==> config.mk <==
export PLATFORM = asap7
export DESIGN_NAME = reg_write_arbiter
export DESIGN_NICKNAME = d
export VERILOG_FILES = /design/src/rtl/reg_write_arbiter.sv
export SDC_FILE = /design/constraint.sdc
export NUM_CORES = 1
export LEC_CHECK = 0
export BUFFER_PORTS_ARGS = -buffer_cell BUFx2_ASAP7_75t_R
export CORE_UTILIZATION = 46
export CORNER = TC
export DETAILED_ROUTE_END_ITERATION = 6
export MAX_ROUTING_LAYER = M5
export PLACE_DENSITY = 0.82
export SYNTH_ARGS = -nofsm -noshare
export SYNTH_HDL_FRONTEND = slang
export SYNTH_SLANG_ARGS = --single-unit
==> constraint.sdc <==
# times in ps, capacitances in fF
create_clock -name clk -period 245 [get_ports clk]
set_input_delay 36.75 -clock clk [delete_from_list [all_inputs] [get_ports clk]]
set_output_delay 36.75 -clock clk [all_outputs]
set_load 2 [all_outputs]
==> src/rtl/reg_write_arbiter.sv <==
// rtl/reg_write_arbiter.sv - round-robin arbiter sharing the register memory write port
// Define REG_WRITE_ARBITER_LOCK_EN to add req_lock for exclusive multi-beat ownership.
module reg_write_arbiter #(
   parameter  int NUM_REQ    = 3,
   parameter  int ADDR_WIDTH = 8,
   parameter  int DATA_WIDTH = 32,
   localparam int SRC_WIDTH  = (NUM_REQ > 1) ? $clog2(NUM_REQ) : 1
) (
   input  logic                          clk,
   input  logic                          rstn,
   input  logic [NUM_REQ-1:0]            req_valid,
   output logic [NUM_REQ-1:0]            req_ready,
   input  logic [NUM_REQ*ADDR_WIDTH-1:0] req_addr,
   input  logic [NUM_REQ*DATA_WIDTH-1:0] req_wdata,
`ifdef REG_WRITE_ARBITER_LOCK_EN
   input  logic [NUM_REQ-1:0]            req_lock,
`endif
   output logic                          mem_valid,
   input  logic                          mem_ready,
   output logic [ADDR_WIDTH-1:0]         mem_addr,
   output logic [DATA_WIDTH-1:0]         mem_wdata,
   output logic [SRC_WIDTH-1:0]          mem_src
);

   localparam logic [0:0] IDLE  = 1'b0;
   localparam logic [0:0] ISSUE = 1'b1;

   logic [0:0]           state;
   logic [SRC_WIDTH-1:0] last_grant;
   logic [SRC_WIDTH-1:0] search_base;
   logic [SRC_WIDTH-1:0] rr_grant;
   logic [SRC_WIDTH-1:0] grant;
   logic [SRC_WIDTH-1:0] idx;
   logic                 rr_found;
   logic                 grant_found;
   logic                 accept;

`ifdef REG_WRITE_ARBITER_LOCK_EN
   logic                 locked;
   logic [SRC_WIDTH-1:0] lock_owner;
   logic                 lock_hold;

   // An idle owner drops the lock; the search then resumes just after it.
   assign lock_hold   = locked && req_valid[lock_owner];
   assign search_base = locked ? lock_owner : last_grant;
`else
   assign search_base = last_grant;
`endif

   always_comb begin
      rr_found = 1'b0;
      rr_grant = '0;
      idx      = '0;
      for (int k = 1; k <= NUM_REQ; k++) begin
         idx = SRC_WIDTH'((int'(search_base) + k) % NUM_REQ);
         if (!rr_found && req_valid[idx]) begin
            rr_found = 1'b1;
            rr_grant = idx;
         end
      end
   end

`ifdef REG_WRITE_ARBITER_LOCK_EN
   assign grant       = lock_hold ? lock_owner : rr_grant;
   assign grant_found = lock_hold | rr_found;
`else
   assign grant       = rr_grant;
   assign grant_found = rr_found;
`endif

   assign accept    = (state == IDLE) && grant_found;
   assign req_ready = (rstn && accept) ? ({{(NUM_REQ-1){1'b0}}, 1'b1} << grant) : '0;

   always_ff @(posedge clk or negedge rstn) begin
      if (!rstn) begin
         state      <= IDLE;
         last_grant <= SRC_WIDTH'(NUM_REQ - 1);
         mem_valid  <= 1'b0;
         mem_addr   <= '0;
         mem_wdata  <= '0;
         mem_src    <= '0;
      end else begin
         case (state)
            IDLE: begin
               if (accept) begin
                  mem_valid <= 1'b1;
                  mem_addr  <= req_addr[grant*ADDR_WIDTH +: ADDR_WIDTH];
                  mem_wdata <= req_wdata[grant*DATA_WIDTH +: DATA_WIDTH];
                  mem_src   <= grant;
                  state     <= ISSUE;
               end
            end
            ISSUE: begin
               if (mem_ready) begin
                  mem_valid  <= 1'b0;
                  last_grant <= mem_src;
                  state      <= IDLE;
               end
            end
            default: state <= IDLE;
         endcase
      end
   end

`ifdef REG_WRITE_ARBITER_LOCK_EN
   always_ff @(posedge clk or negedge rstn) begin
      if (!rstn) begin
         locked     <= 1'b0;
         lock_owner <= '0;
      end else if (state == IDLE) begin
         if (accept) begin
            locked     <= req_lock[grant];
            lock_owner <= grant;
         end else begin
            locked     <= 1'b0;
         end
      end
   end
`endif

endmodule
* Word-level counts from Yosys, hierarchy flattened
Index checks and enable logic that the tools add are counted.
Word-level totals: input bits 126, output and inout bits 46, register bits after elaboration 46
Operators by class: shift-type cells 3, magnitude comparators 3, reduce and logical (&&, ||, !) cells 9, multiplexer cells 19, add/sub/neg operators 3, div/mod/pow operators 3, bitwise gates (word level) 1, equal/unequal tests 2
Operator list (count):
- modulo 32 x 3 -> 32 bit, second input constant | 3
- indexed part select 96 x 8 -> 32 bit | 1
- indexed part select 24 x 6 -> 8 bit | 1
- two-way mux 1 bit | 10
- less-than comparator 2 x 3 -> 1 bit, second input constant | 3
- adder 2 x 2 -> 3 bit, second input constant | 2
- binary-select mux 1 bit (select 2 bit) | 3
- two-way mux 2 bit | 3
- AND reduction 2 bit | 3
- logical AND 1 bit | 4
- != test 2 bit, second input constant | 2
- case mux 1 bit (2 select lines) | 2
- adder 2 x 1 -> 3 bit, second input constant | 1
- two-way mux 3 bit | 1
- << shifter 1 x 2 -> 3 bit, first input constant | 1
- zero test 1 bit | 2
- NOT 1 bit | 1

* Depth between registers and ports, before layout
Gate-level depths: netlist of the first run.
depth after elaboration 14, mapped depth 6, mapped depth without buffers 4

* Worst setup path before layout of the first run
Ideal clock, no wire load.
kind register to output, start reg last_grant[0], end out req_ready[1], required time 208.2 ps, path slack -6.7 ps, data arrival time 214.9 ps, stages on the path, launching flop included 6, buffers on the path 1, cells stage by stage DFFASRHQNx1 > INVx1 > OR3x1 > BUFx3 > AND3x1 > AND4x1
Between the ends: cells in the longest elaborated chain, start to end 14, elaborated cells between the ends (all ways) 26
RTL lines:
- start: declaration | RTL line 29 | logic [SRC_WIDTH-1:0] last_grant;
- start signal: assignment | RTL line 77 | last_grant <= SRC_WIDTH'(NUM_REQ - 1);
- start signal: assignment | RTL line 96 | last_grant <= mem_src;
- adder 2 x 1 -> 3 bit | RTL line 55 | idx = SRC_WIDTH'((int'(search_base) + k) % NUM_REQ);
- modulo 32 x 3 -> 32 bit | RTL line 55
- binary-select mux 1 bit (select 2 bit) | RTL line 56 | if (!rr_found && req_valid[idx]) begin
- two-way mux 1 bit (implied by the code) | RTL line 56
- two-way mux 1 bit | RTL line 56
- zero test 1 bit | RTL line 56
- logical AND 1 bit | RTL line 56
- two-way mux 1 bit | RTL line 56
- zero test 1 bit | RTL line 56
- logical AND 1 bit | RTL line 56
- two-way mux 1 bit | RTL line 56
- logical AND 1 bit | RTL line 71 | assign accept = (state == IDLE) && grant_found;
- logical AND 1 bit | RTL line 72 | assign req_ready = (rstn && accept) ? ({{(NUM_REQ-1){1'b0}}, 1'b1} << grant) : '0;
- two-way mux 3 bit (*) | RTL line 72
- end: declaration | RTL line 12 | output logic [NUM_REQ-1:0] req_ready,
Mark *: on every way between the ends. The rest lies on a longest branch, timed or not. The select of a mux whose other input is x is not followed.

* Final worst setup path of the first run
Same ends and word-level chain as after synthesis.

==> results of run 1 <==
-- cell usage after synthesis, drive strengths merged --
| cell type | number |
|---|---|
| AND3 | 123 |
| BUF | 50 |
| INV | 50 |
| OA21 | 47 |
| DFFASRHQN | 46 |
| AND2 | 42 |
| OA211 | 41 |
| OR4 | 40 |
| AO21 | 5 |
| OR3 | 3 |
| NAND2 | 2 |
| AND4 | 1 |
| AO22 | 1 |
| NOR2 | 1 |
| TIEHI | 1 |
-- path summary, 6_finish.rpt --
| kind | from | end | slack, ps |
|---|---|---|---|
| worst max-delay path | last_grant[0] | req_ready[1] | -43 |
| worst min-delay path | mem_ready | mem_valid | 4 |
| worst max register to register | last_grant[1] | mem_wdata[16] | -7 |
| worst min register to register | mem_src[0] | last_grant[0] | 70 |
| max in group asynchronous | rstn | mem_wdata[19] | 158 |
| min in group asynchronous | rstn | last_grant[1] | 9 |
-- final cells by class --
| class | instances | area [um2] | area share [%] |
|---|---|---|---|
| Sequential cell | 46 | 17.4 | 24.1 |
| Tap cell | 78 | 2.27 | 3.15 |
| Clock buffer | 6 | 0.685 | 0.948 |
| Multi-Input combinational cell | 306 | 29.4 | 40.6 |
| Inverter | 50 | 2.22 | 3.07 |
| Tie cell | 46 | 2.01 | 2.78 |
| Timing Repair Buffer | 215 | 18.3 | 25.3 |
-- logic make-up (layout without fill, tap and decap cells) --
logic type | Yosys count | in the layout | share of synthesized area, %
AOI/OAI and AO/OA | 94 | 94 | 19.1
buffers and inverters | 100 | 271 | 11.9
DFF | 46 | 46 | 32.8
other | 1 | 46 | 0.0823
and+or+nand+nor | 212 | 212 | 36.1
-- registers in the layout (all words and copies together) (netlist names) --
name / count
mem_src: 2
mem_addr: 8
mem_valid: 1
mem_wdata: 32
state: 1
last_grant: 2
-- metrics by stage --
stage	instances	hold WS (ps)	total power, mW	TNS [ps]	worst slack [ps]
6_report	747	3.95	0.948	-287	-43.0
4_1_cts	741	4.17	0.929	-136	-40.8
3_5_place_dp	720	42.9	0.791	0	6.50
3_3_place_gp	720	42.4	0.786	0	12.6
2_1_floorplan	498	10.1	0.651	0	0.930
5_1_grt	747	3.74	0.977	-459	-47.6
-- layer usage --
layer	track usage [%]	part of all wire, %	routed length [um]
M2	28.1	31	540
M3	25.7	48	847
M7	-	0	0
M6	-	0	0
M4	3.64	15	272
M5	4.51	5.8	103
-- cell usage in the layout, fill, tap and decap left out --
cell type / n
BUFx12: 1
OR3x1: 2
AND2x2: 42
AO22x2: 1
BUFx8: 1
BUFx4f: 2
INVx1: 48
DFFASRHQNx1: 46
OA21x2: 47
AO21x1: 5
OR3x2: 1
NOR2x1: 1
BUFx2: 172
BUFx3: 23
NAND2x2: 1
AND4x1: 1
OA211x2: 41
BUFx10: 2
TIEHIx1: 46
OR4x1: 40
BUFx6f: 8
NAND2x1: 1
BUFx4: 6
AND3x1: 123
BUFx12f: 6
INVx2: 2
-- where the power goes --
| group | leakage [nW] | switching, mW | internal [mW] | total [mW] |
|---|---|---|---|---|
| Clock | 0.836 | 0.0721 | 0.0510 | 0.123 |
| Combinational | 54.6 | 0.264 | 0.263 | 0.527 |
| Sequential | 7.86 | 0.0191 | 0.279 | 0.298 |
| Total | 63.3 | 0.355 | 0.593 | 0.948 |
-- timing repair --
| item | CTS | global route |
|---|---|---|
| setup buffers | 9 | 2 |
| gates resized for setup | 16 | 21 |
| hold buffers | 3 | 0 |
| hold endpoints to repair | 6 | 0 |
| gates cloned | 3 | 5 |
| pin swaps | 15 | 36 |
| setup endpoints to repair | 3 | 43 |
-- worst max-delay path, cell delays in order (launching register included) --
cell and delay (ps):
DFFASRHQNx1 68, INVx2 18, OR3x1 23, AND3x1 30
AND4x1 31, BUFx3 20
==> metrics.cfg, run 1 <==
[run_status]
status = finished with violations
failed_checks = negative setup slack

[flow_run]
drv_cap = 0

[logic_synthesis]
netlist_area_um2 = 53.2
synth_cell_types = 21
netlist_instances = 453
yosysWarningCount = 1
synth_largest_area_cell = DFFASRHQNx1
synth_top_cell_area_share_pct = 32.8
avgSynthCellArea_um2 = 0.117
ys_seq_area_share_pct = 32.8
synthTopCellsByArea = DFFASRHQNx1, AND3x1, OA21x2
ys_ff_latch = 46

[clock_network]
cts_max_path_buffers = 2
cts_tree = built
h-tree-depth = 2
path_clk_slew_ps = 27
root_buffer = BUFx4
cts_buffers = 5
clk_latency_ps = 59
cts.sinks = 46

[floorplan]
core-area_um2 = 113
rows = 39
die_height_um = 12.8
top_level_ports = 172
start_util_pct = 47.2
die_area_um2 = 163
die_w_um = 12.8

[setup_path]
cp-start-kind = flop
cp_max_fo = 4
cp-end-kind = primary output
required_ps = 208
worstPathArrival_ps = 251
r2r_cells = 6
crit_type = flop to primary output

[timing]
relSlewSlack_pct = 68.3
fin_skew_ps = 3.87
period_minus_slack_ps = 288
setup-violations-final = 43
post-route-period-util_pct = 118
fin_ws_ps = -43.0
drv_slew = 0
finalHoldViolCount = 0
rsz0062_at_grt = yes
tightest_slew_ps = 101
fmax_ghz = 3.47

[global_routing]
grt_usage_pct = 16.5
grt_overflow = 0
grt_pass1_vias = 5611
grt_max_degree = 44
grt_pass1_wl_mm = 2.67

[finish]
fin_area_um2 = 72.3
syn2layout_area_growth_pct = 35.9
drive_above_1_share_pct = 53.2
fin_util_pct = 64.2
fill_cells = 651
nets = 796
num_antenna_cells = 0

[placement]
gp_congestion = 0.592
dpl-instance-area_um2 = 68.3
hpwl_mm = 1.13
portBuffers = 171

[drt]
drt_pre_antenna_iters = 4
ant_nets = 0
routedWlPerCell_um = 2.36
drt_iter0_drc = 107
vias_per_cell = 7.48
drc_errors = 0
routed_wl_mm = 1.76
vias = 5589

[power_and_ir_drop]
leakagePower_nw = 63.3
powerDensity_nw_per_um2 = 13100
ir_drop_mv = 5.15

[hold_path]
hp-class = primary input to flop
hold_depth = 3

Power figures use the tool's default switching activity.
==> run 2: changes to the inputs <==
Settings changed: SKIP_LAST_GASP set to 1.
==> metrics.cfg, run 2 (synthesis gave the netlist of run 1 again) <==
[run_status]
status = finished with violations
failed_checks = negative setup slack

[finish]
nets = 791  ; -0.63%
mostFrequentLayoutCells = BUFx2, AND3x1, INVx1
fin_cells = 742  ; -0.67%
largest_reg_flops = 32  ; unchanged
syn2layout_area_growth_pct = 33.5
top_regs = mem_wdata x32, mem_addr x8
num_antenna_cells = 0  ; unchanged
layout_commonest_cell = BUFx2
largest_register = mem_wdata
fill_cells = 657  ; +0.92%
drive_above_1_share_pct = 52.9  ; -0.35 points
fin_area_um2 = 71.0  ; -1.8%

[setup_path]
worstPathArrival_ps = 251  ; about the same
cp_top_family = simple AND/OR/NAND/NOR gates
required_ps = 208  ; about the same
crit_chain = INVx2, OR3x1, AND3x1, AND4x1, BUFx3
cp-end-kind = primary output
cp-start-kind = flop
cp.buffers_inverters = 2  ; unchanged
cp_max_fo = 4  ; unchanged
reg2reg_slack_ps = -6  ; +2 ps
crit_path_max_incr_delay_ps = 68  ; about the same
critPathSlowestCell = DFFASRHQNx1
crit_type = flop to primary output

[hold_path]
hp-class = primary input to flop

[global_routing]
grt_overflow = 0  ; unchanged
grt_max_degree = 44  ; unchanged
grt_pass1_wl_mm = 2.66  ; -0.15%
grt_pass1_vias = 5602  ; -0.16%
grt_usage_pct = 16.5  ; -0.022 points

[timing]
period_minus_slack_ps = 288  ; -0.00310 ps
setup-violations-final = 43  ; unchanged
finalHoldViolCount = 0  ; unchanged
drv_slew = 0  ; unchanged
relSlewSlack_pct = 68.8  ; +0.49 points
fmax_ghz = 3.47  ; about the same
post-route-period-util_pct = 118  ; about the same
tightest_slew_ps = 99.9  ; -1.57 ps
fin_skew_ps = 3.69  ; -0.176 ps
rsz0062_at_grt = yes
fin_ws_ps = -43.0  ; +0.00310 ps

[power_and_ir_drop]
powerDensity_nw_per_um2 = 13200  ; +0.38%
total_power_mw = 0.935  ; -1.4%
ir_drop_mv = 5.09  ; -1.1%
leakagePower_nw = 60.6  ; -4.3%

[floorplan]
core-area_um2 = 113  ; unchanged
die_height_um = 12.8  ; unchanged
start_util_pct = 47.2  ; unchanged
top_level_ports = 172  ; unchanged
rows = 39  ; unchanged
die_w_um = 12.8  ; unchanged
die_area_um2 = 163  ; unchanged

[drt]
vias = 5504  ; -1.5%
routedWlPerCell_um = 2.31  ; -2.3%
drt_iter0_drc = 107  ; unchanged
routed_wl_mm = 1.71  ; -2.9%
ant_nets = 0  ; unchanged
dr.max_layer_used = M5
drc_errors = 0  ; unchanged
wl_m3_um = 828  ; -2.2%
vias_per_cell = 7.42  ; -0.86%
dr_wl_m4_um = 268  ; -1.5%
drt_pre_antenna_iters = 4  ; unchanged
drt-m2-wl_um = 514  ; -4.8%

[clock_network]
cts_tree = built
path_clk_slew_ps = 26  ; about the same
h-tree-depth = 2  ; unchanged
root_buffer = BUFx4
cts.sinks = 46  ; unchanged
clk_latency_ps = 59  ; about the same
cts_buffers = 5  ; unchanged
cts_max_path_buffers = 2  ; unchanged

[placement]
hpwl_mm = 1.13  ; unchanged
portBuffers = 171  ; unchanged
dp.cells = 720  ; unchanged
gp_congestion = 0.592  ; unchanged
dpl-instance-area_um2 = 68.3  ; unchanged

[flow_run]
drv_cap = 0  ; unchanged

## run 2: cell type report
cell class	instances	area (um2)	area share, %
Multi-Input combinational cell	306	29.4	41.4
Sequential cell	46	17.4	24.6
Timing Repair Buffer	210	17.0	23.9
Tap cell	78	2.27	3.20
Inverter	50	2.22	3.12
Tie cell	46	2.01	2.83
Clock buffer	6	0.685	0.965
## run 2: stage by stage
stage / hold WS (ps) / utilization [%] / TNS (ps) / worst slack [ps]
2_1_floorplan: 10.1 / - / 0 / 0.930
3_5_place_dp: 42.9 / 60.7 / 0 / 6.50
3_3_place_gp: 42.4 / 60.7 / 0 / 12.6
4_1_cts: 4.17 / 62.5 / -706 / -40.8
6_report: 3.87 / 63.0 / -256 / -43.0
5_1_grt: 3.74 / 63.0 / -455 / -47.6
## run 2: layer usage
layer  global-route usage [%]  up-vias
M7                          -        -
M6                          -        0
M5                       4.51        0
M4                       3.59      121
M3                       25.7      606
M2                       28.0     2800
M1                          -     1977
## run 2: timing repair
| action | 4_1_cts | 5_1_grt |
|---|---|---|
| hold buffers | 3 | 0 |
| setup buffers | 9 | 1 |
| endpoints found under the setup margin | 3 | 43 |
| pin swaps | 6 | 4 |
| gates resized for setup | 4 | 13 |
| gates cloned | 3 | 0 |
| endpoints found under the hold margin | 6 | 0 |
## run 2: power breakdown
part	internal, mW	switching, mW
Sequential	0.279	0.0191
Clock	0.0510	0.0724
Combinational	0.253	0.260
Total	0.583	0.351
## run 2: worst reg2reg max path, stage by stage (launching register included)
cell         delay (ps)
DFFASRHQNx1          65
BUFx3                27
OA211x2              36
BUFx6f               22
BUFx6f               21
OA211x2              39
OR4x1                36
## run 2: worst paths after layout
| kind | start | to | depth (start not counted) |
|---|---|---|---|
| max in group asynchronous | rstn | mem_wdata[12] | 4 |
| setup reg to reg | last_grant[1] | mem_wdata[15] | 6 |
| min in group asynchronous | rstn | last_grant[1] | 3 |
| hold / removal | mem_ready | mem_valid | 3 |
| setup / recovery | last_grant[0] | req_ready[1] | 5 |
| hold reg to reg | mem_src[0] | last_grant[0] | 2 |
==> run 3: changes to the inputs <==
Settings changed: HOLD_SLACK_MARGIN set to 8.0.
==> metrics.cfg, run 3 (synthesis gave the netlist of run 1 again) <==
[flow_run]
drv_cap = 0  ; unchanged

[drt]
routed_wl_mm = 1.72  ; +0.18%
dr_wl_m4_um = 251  ; -6.3%
drt_iter0_drc = 112  ; +4.7%
drc_errors = 0  ; unchanged
vias = 5491  ; -0.24%
drt-m2-wl_um = 531  ; +3.3%
drt_pre_antenna_iters = 4  ; unchanged
wl_m3_um = 833  ; +0.60%
vias_per_cell = 7.40  ; -0.24%
ant_nets = 0  ; unchanged
routedWlPerCell_um = 2.31  ; +0.18%

[clock_network]
cts_max_path_buffers = 2  ; unchanged
path_clk_slew_ps = 27  ; about the same
cts_tree = built
cts.sinks = 46  ; unchanged
cts_buffers = 5  ; unchanged
root_buffer = BUFx4
h-tree-depth = 2  ; unchanged
clk_latency_ps = 59  ; about the same

[finish]
nets = 791  ; unchanged
mostFrequentLayoutCells = BUFx2, AND3x1, INVx1
syn2layout_area_growth_pct = 33.5  ; about the same
num_antenna_cells = 0  ; unchanged
fill_cells = 655  ; -0.30%
layout_commonest_cell = BUFx2
drive_above_1_share_pct = 52.9  ; unchanged
largest_reg_flops = 32  ; unchanged
top_regs = mem_wdata x32, mem_addr x8
largest_register = mem_wdata
fin_cells = 742  ; unchanged

[timing]
fin_ws_ps = -42.9  ; +0.112 ps
period_minus_slack_ps = 288  ; -0.112 ps
finalHoldViolCount = 0  ; unchanged
post-route-period-util_pct = 117  ; about the same
fin_skew_ps = 3.91  ; +0.217 ps
setup-violations-final = 43  ; unchanged
rsz0062_at_grt = yes
tightest_slew_ps = 102  ; +1.86 ps
relSlewSlack_pct = 68.2  ; -0.58 points
drv_slew = 0  ; unchanged
fmax_ghz = 3.47  ; about the same

[setup_path]
critPathSlowestCell = DFFASRHQNx1
crit_type = flop to primary output
crit_path_start = last_grant[1]
cp-end-kind = primary output
crit_top_cell = BUFx3
crit_path_max_incr_delay_ps = 63  ; -4 ps
cp_max_fo = 4  ; unchanged
worstPathArrival_ps = 251  ; about the same
required_ps = 208  ; about the same
cp-start-kind = flop
rr_startpoint = last_grant[1]
crit_chain = BUFx3, OR3x1, AND3x1, AND4x1, BUFx3

[placement]
hpwl_mm = 1.13  ; unchanged
gp_congestion = 0.592  ; unchanged
portBuffers = 171  ; unchanged
dp.cells = 720  ; unchanged

[power_and_ir_drop]
powerDensity_nw_per_um2 = 13200  ; about the same
ir_drop_mv = 5.07  ; -0.43%
total_power_mw = 0.935  ; about the same
leakagePower_nw = 60.6  ; about the same

[hold_path]
hp-class = primary input to async pin

[global_routing]
grt_pass1_wl_mm = 2.66  ; about the same
grt_pass1_vias = 5601  ; -0.018%
grt_overflow = 0  ; unchanged
grt_max_degree = 44  ; unchanged
grt_usage_pct = 16.4  ; about the same

[floorplan]
core-area_um2 = 113  ; unchanged
die_area_um2 = 163  ; unchanged
top_level_ports = 172  ; unchanged
die_w_um = 12.8  ; unchanged
start_util_pct = 47.2  ; unchanged
rows = 39  ; unchanged
die_height_um = 12.8  ; unchanged

[run_status]
failed_checks = negative setup slack
status = finished with violations

==> run 3: path summary, 6_finish.rpt <==
check | cells after the start | slack [ps] | end
worst max register to register | 6 | -6 | mem_wdata[20]
min in group clk | 4 | 19 | mem_valid
max in group asynchronous | 3 | 177 | mem_wdata[17]
worst min-delay path | 3 | 18 | last_grant[0]
worst max-delay path | 5 | -43 | req_ready[1]
worst min register to register | 2 | 70 | last_grant[0]
==> run 3: worst max-delay path: cells and delay by family, from the launching register on <==
family,cells,cell delay (ps)
flip-flops,1,63
AND/OR/NAND/NOR,3,83
buffers and inverters,2,45
==> run 3: stage by stage <==
step	setup slack, ps	cell area (um2)	setup TNS, ps	hold slack, ps	utilization (%)
after global routing	-47.6	71.0	-456	16.1	63.1
after detailed placement	6.50	68.3	0	42.9	60.7
after global placement	12.6	68.3	0	42.4	60.7
after floorplan	0.930	55.2	0	10.1	-
after CTS	-40.7	70.4	-706	17.5	62.5
final	-42.9	71.0	-255	17.6	63.1
==> run 3: power breakdown <==
part / total, mW / internal [mW] / switching [mW]
Clock: 0.124 / 0.0510 / 0.0725
Sequential: 0.298 / 0.279 / 0.0191
Combinational: 0.513 / 0.253 / 0.260
Total: 0.935 / 0.583 / 0.352
==> run 3: timing repair <==
item	4_1_cts	5_1_grt
endpoints found under the setup margin	3	43
pin swaps	6	4
hold endpoints to repair	8	0
resized for setup	4	14
gates cloned	3	0
hold buffers	3	0
setup buffers	9	1
==> run 3: cell type report <==
cell class | count | area (um2) | area share, %
Inverter | 50 | 2.22 | 3.12
Tie cell | 46 | 2.01 | 2.83
Sequential cell | 46 | 17.4 | 24.6
Timing Repair Buffer | 210 | 17.0 | 23.9
Clock buffer | 6 | 0.685 | 0.965
Tap cell | 78 | 2.27 | 3.20
Multi-Input combinational cell | 306 | 29.4 | 41.4
==> run 3: metal layers <==
metal	vias up	part of all wire, %	track usage (%)
M1	1977	-	-
M4	119	15	3.57
M5	0	5.8	4.51
M7	-	0	-
M6	0	0	-
M3	591	49	25.7
M2	2804	31	28.0
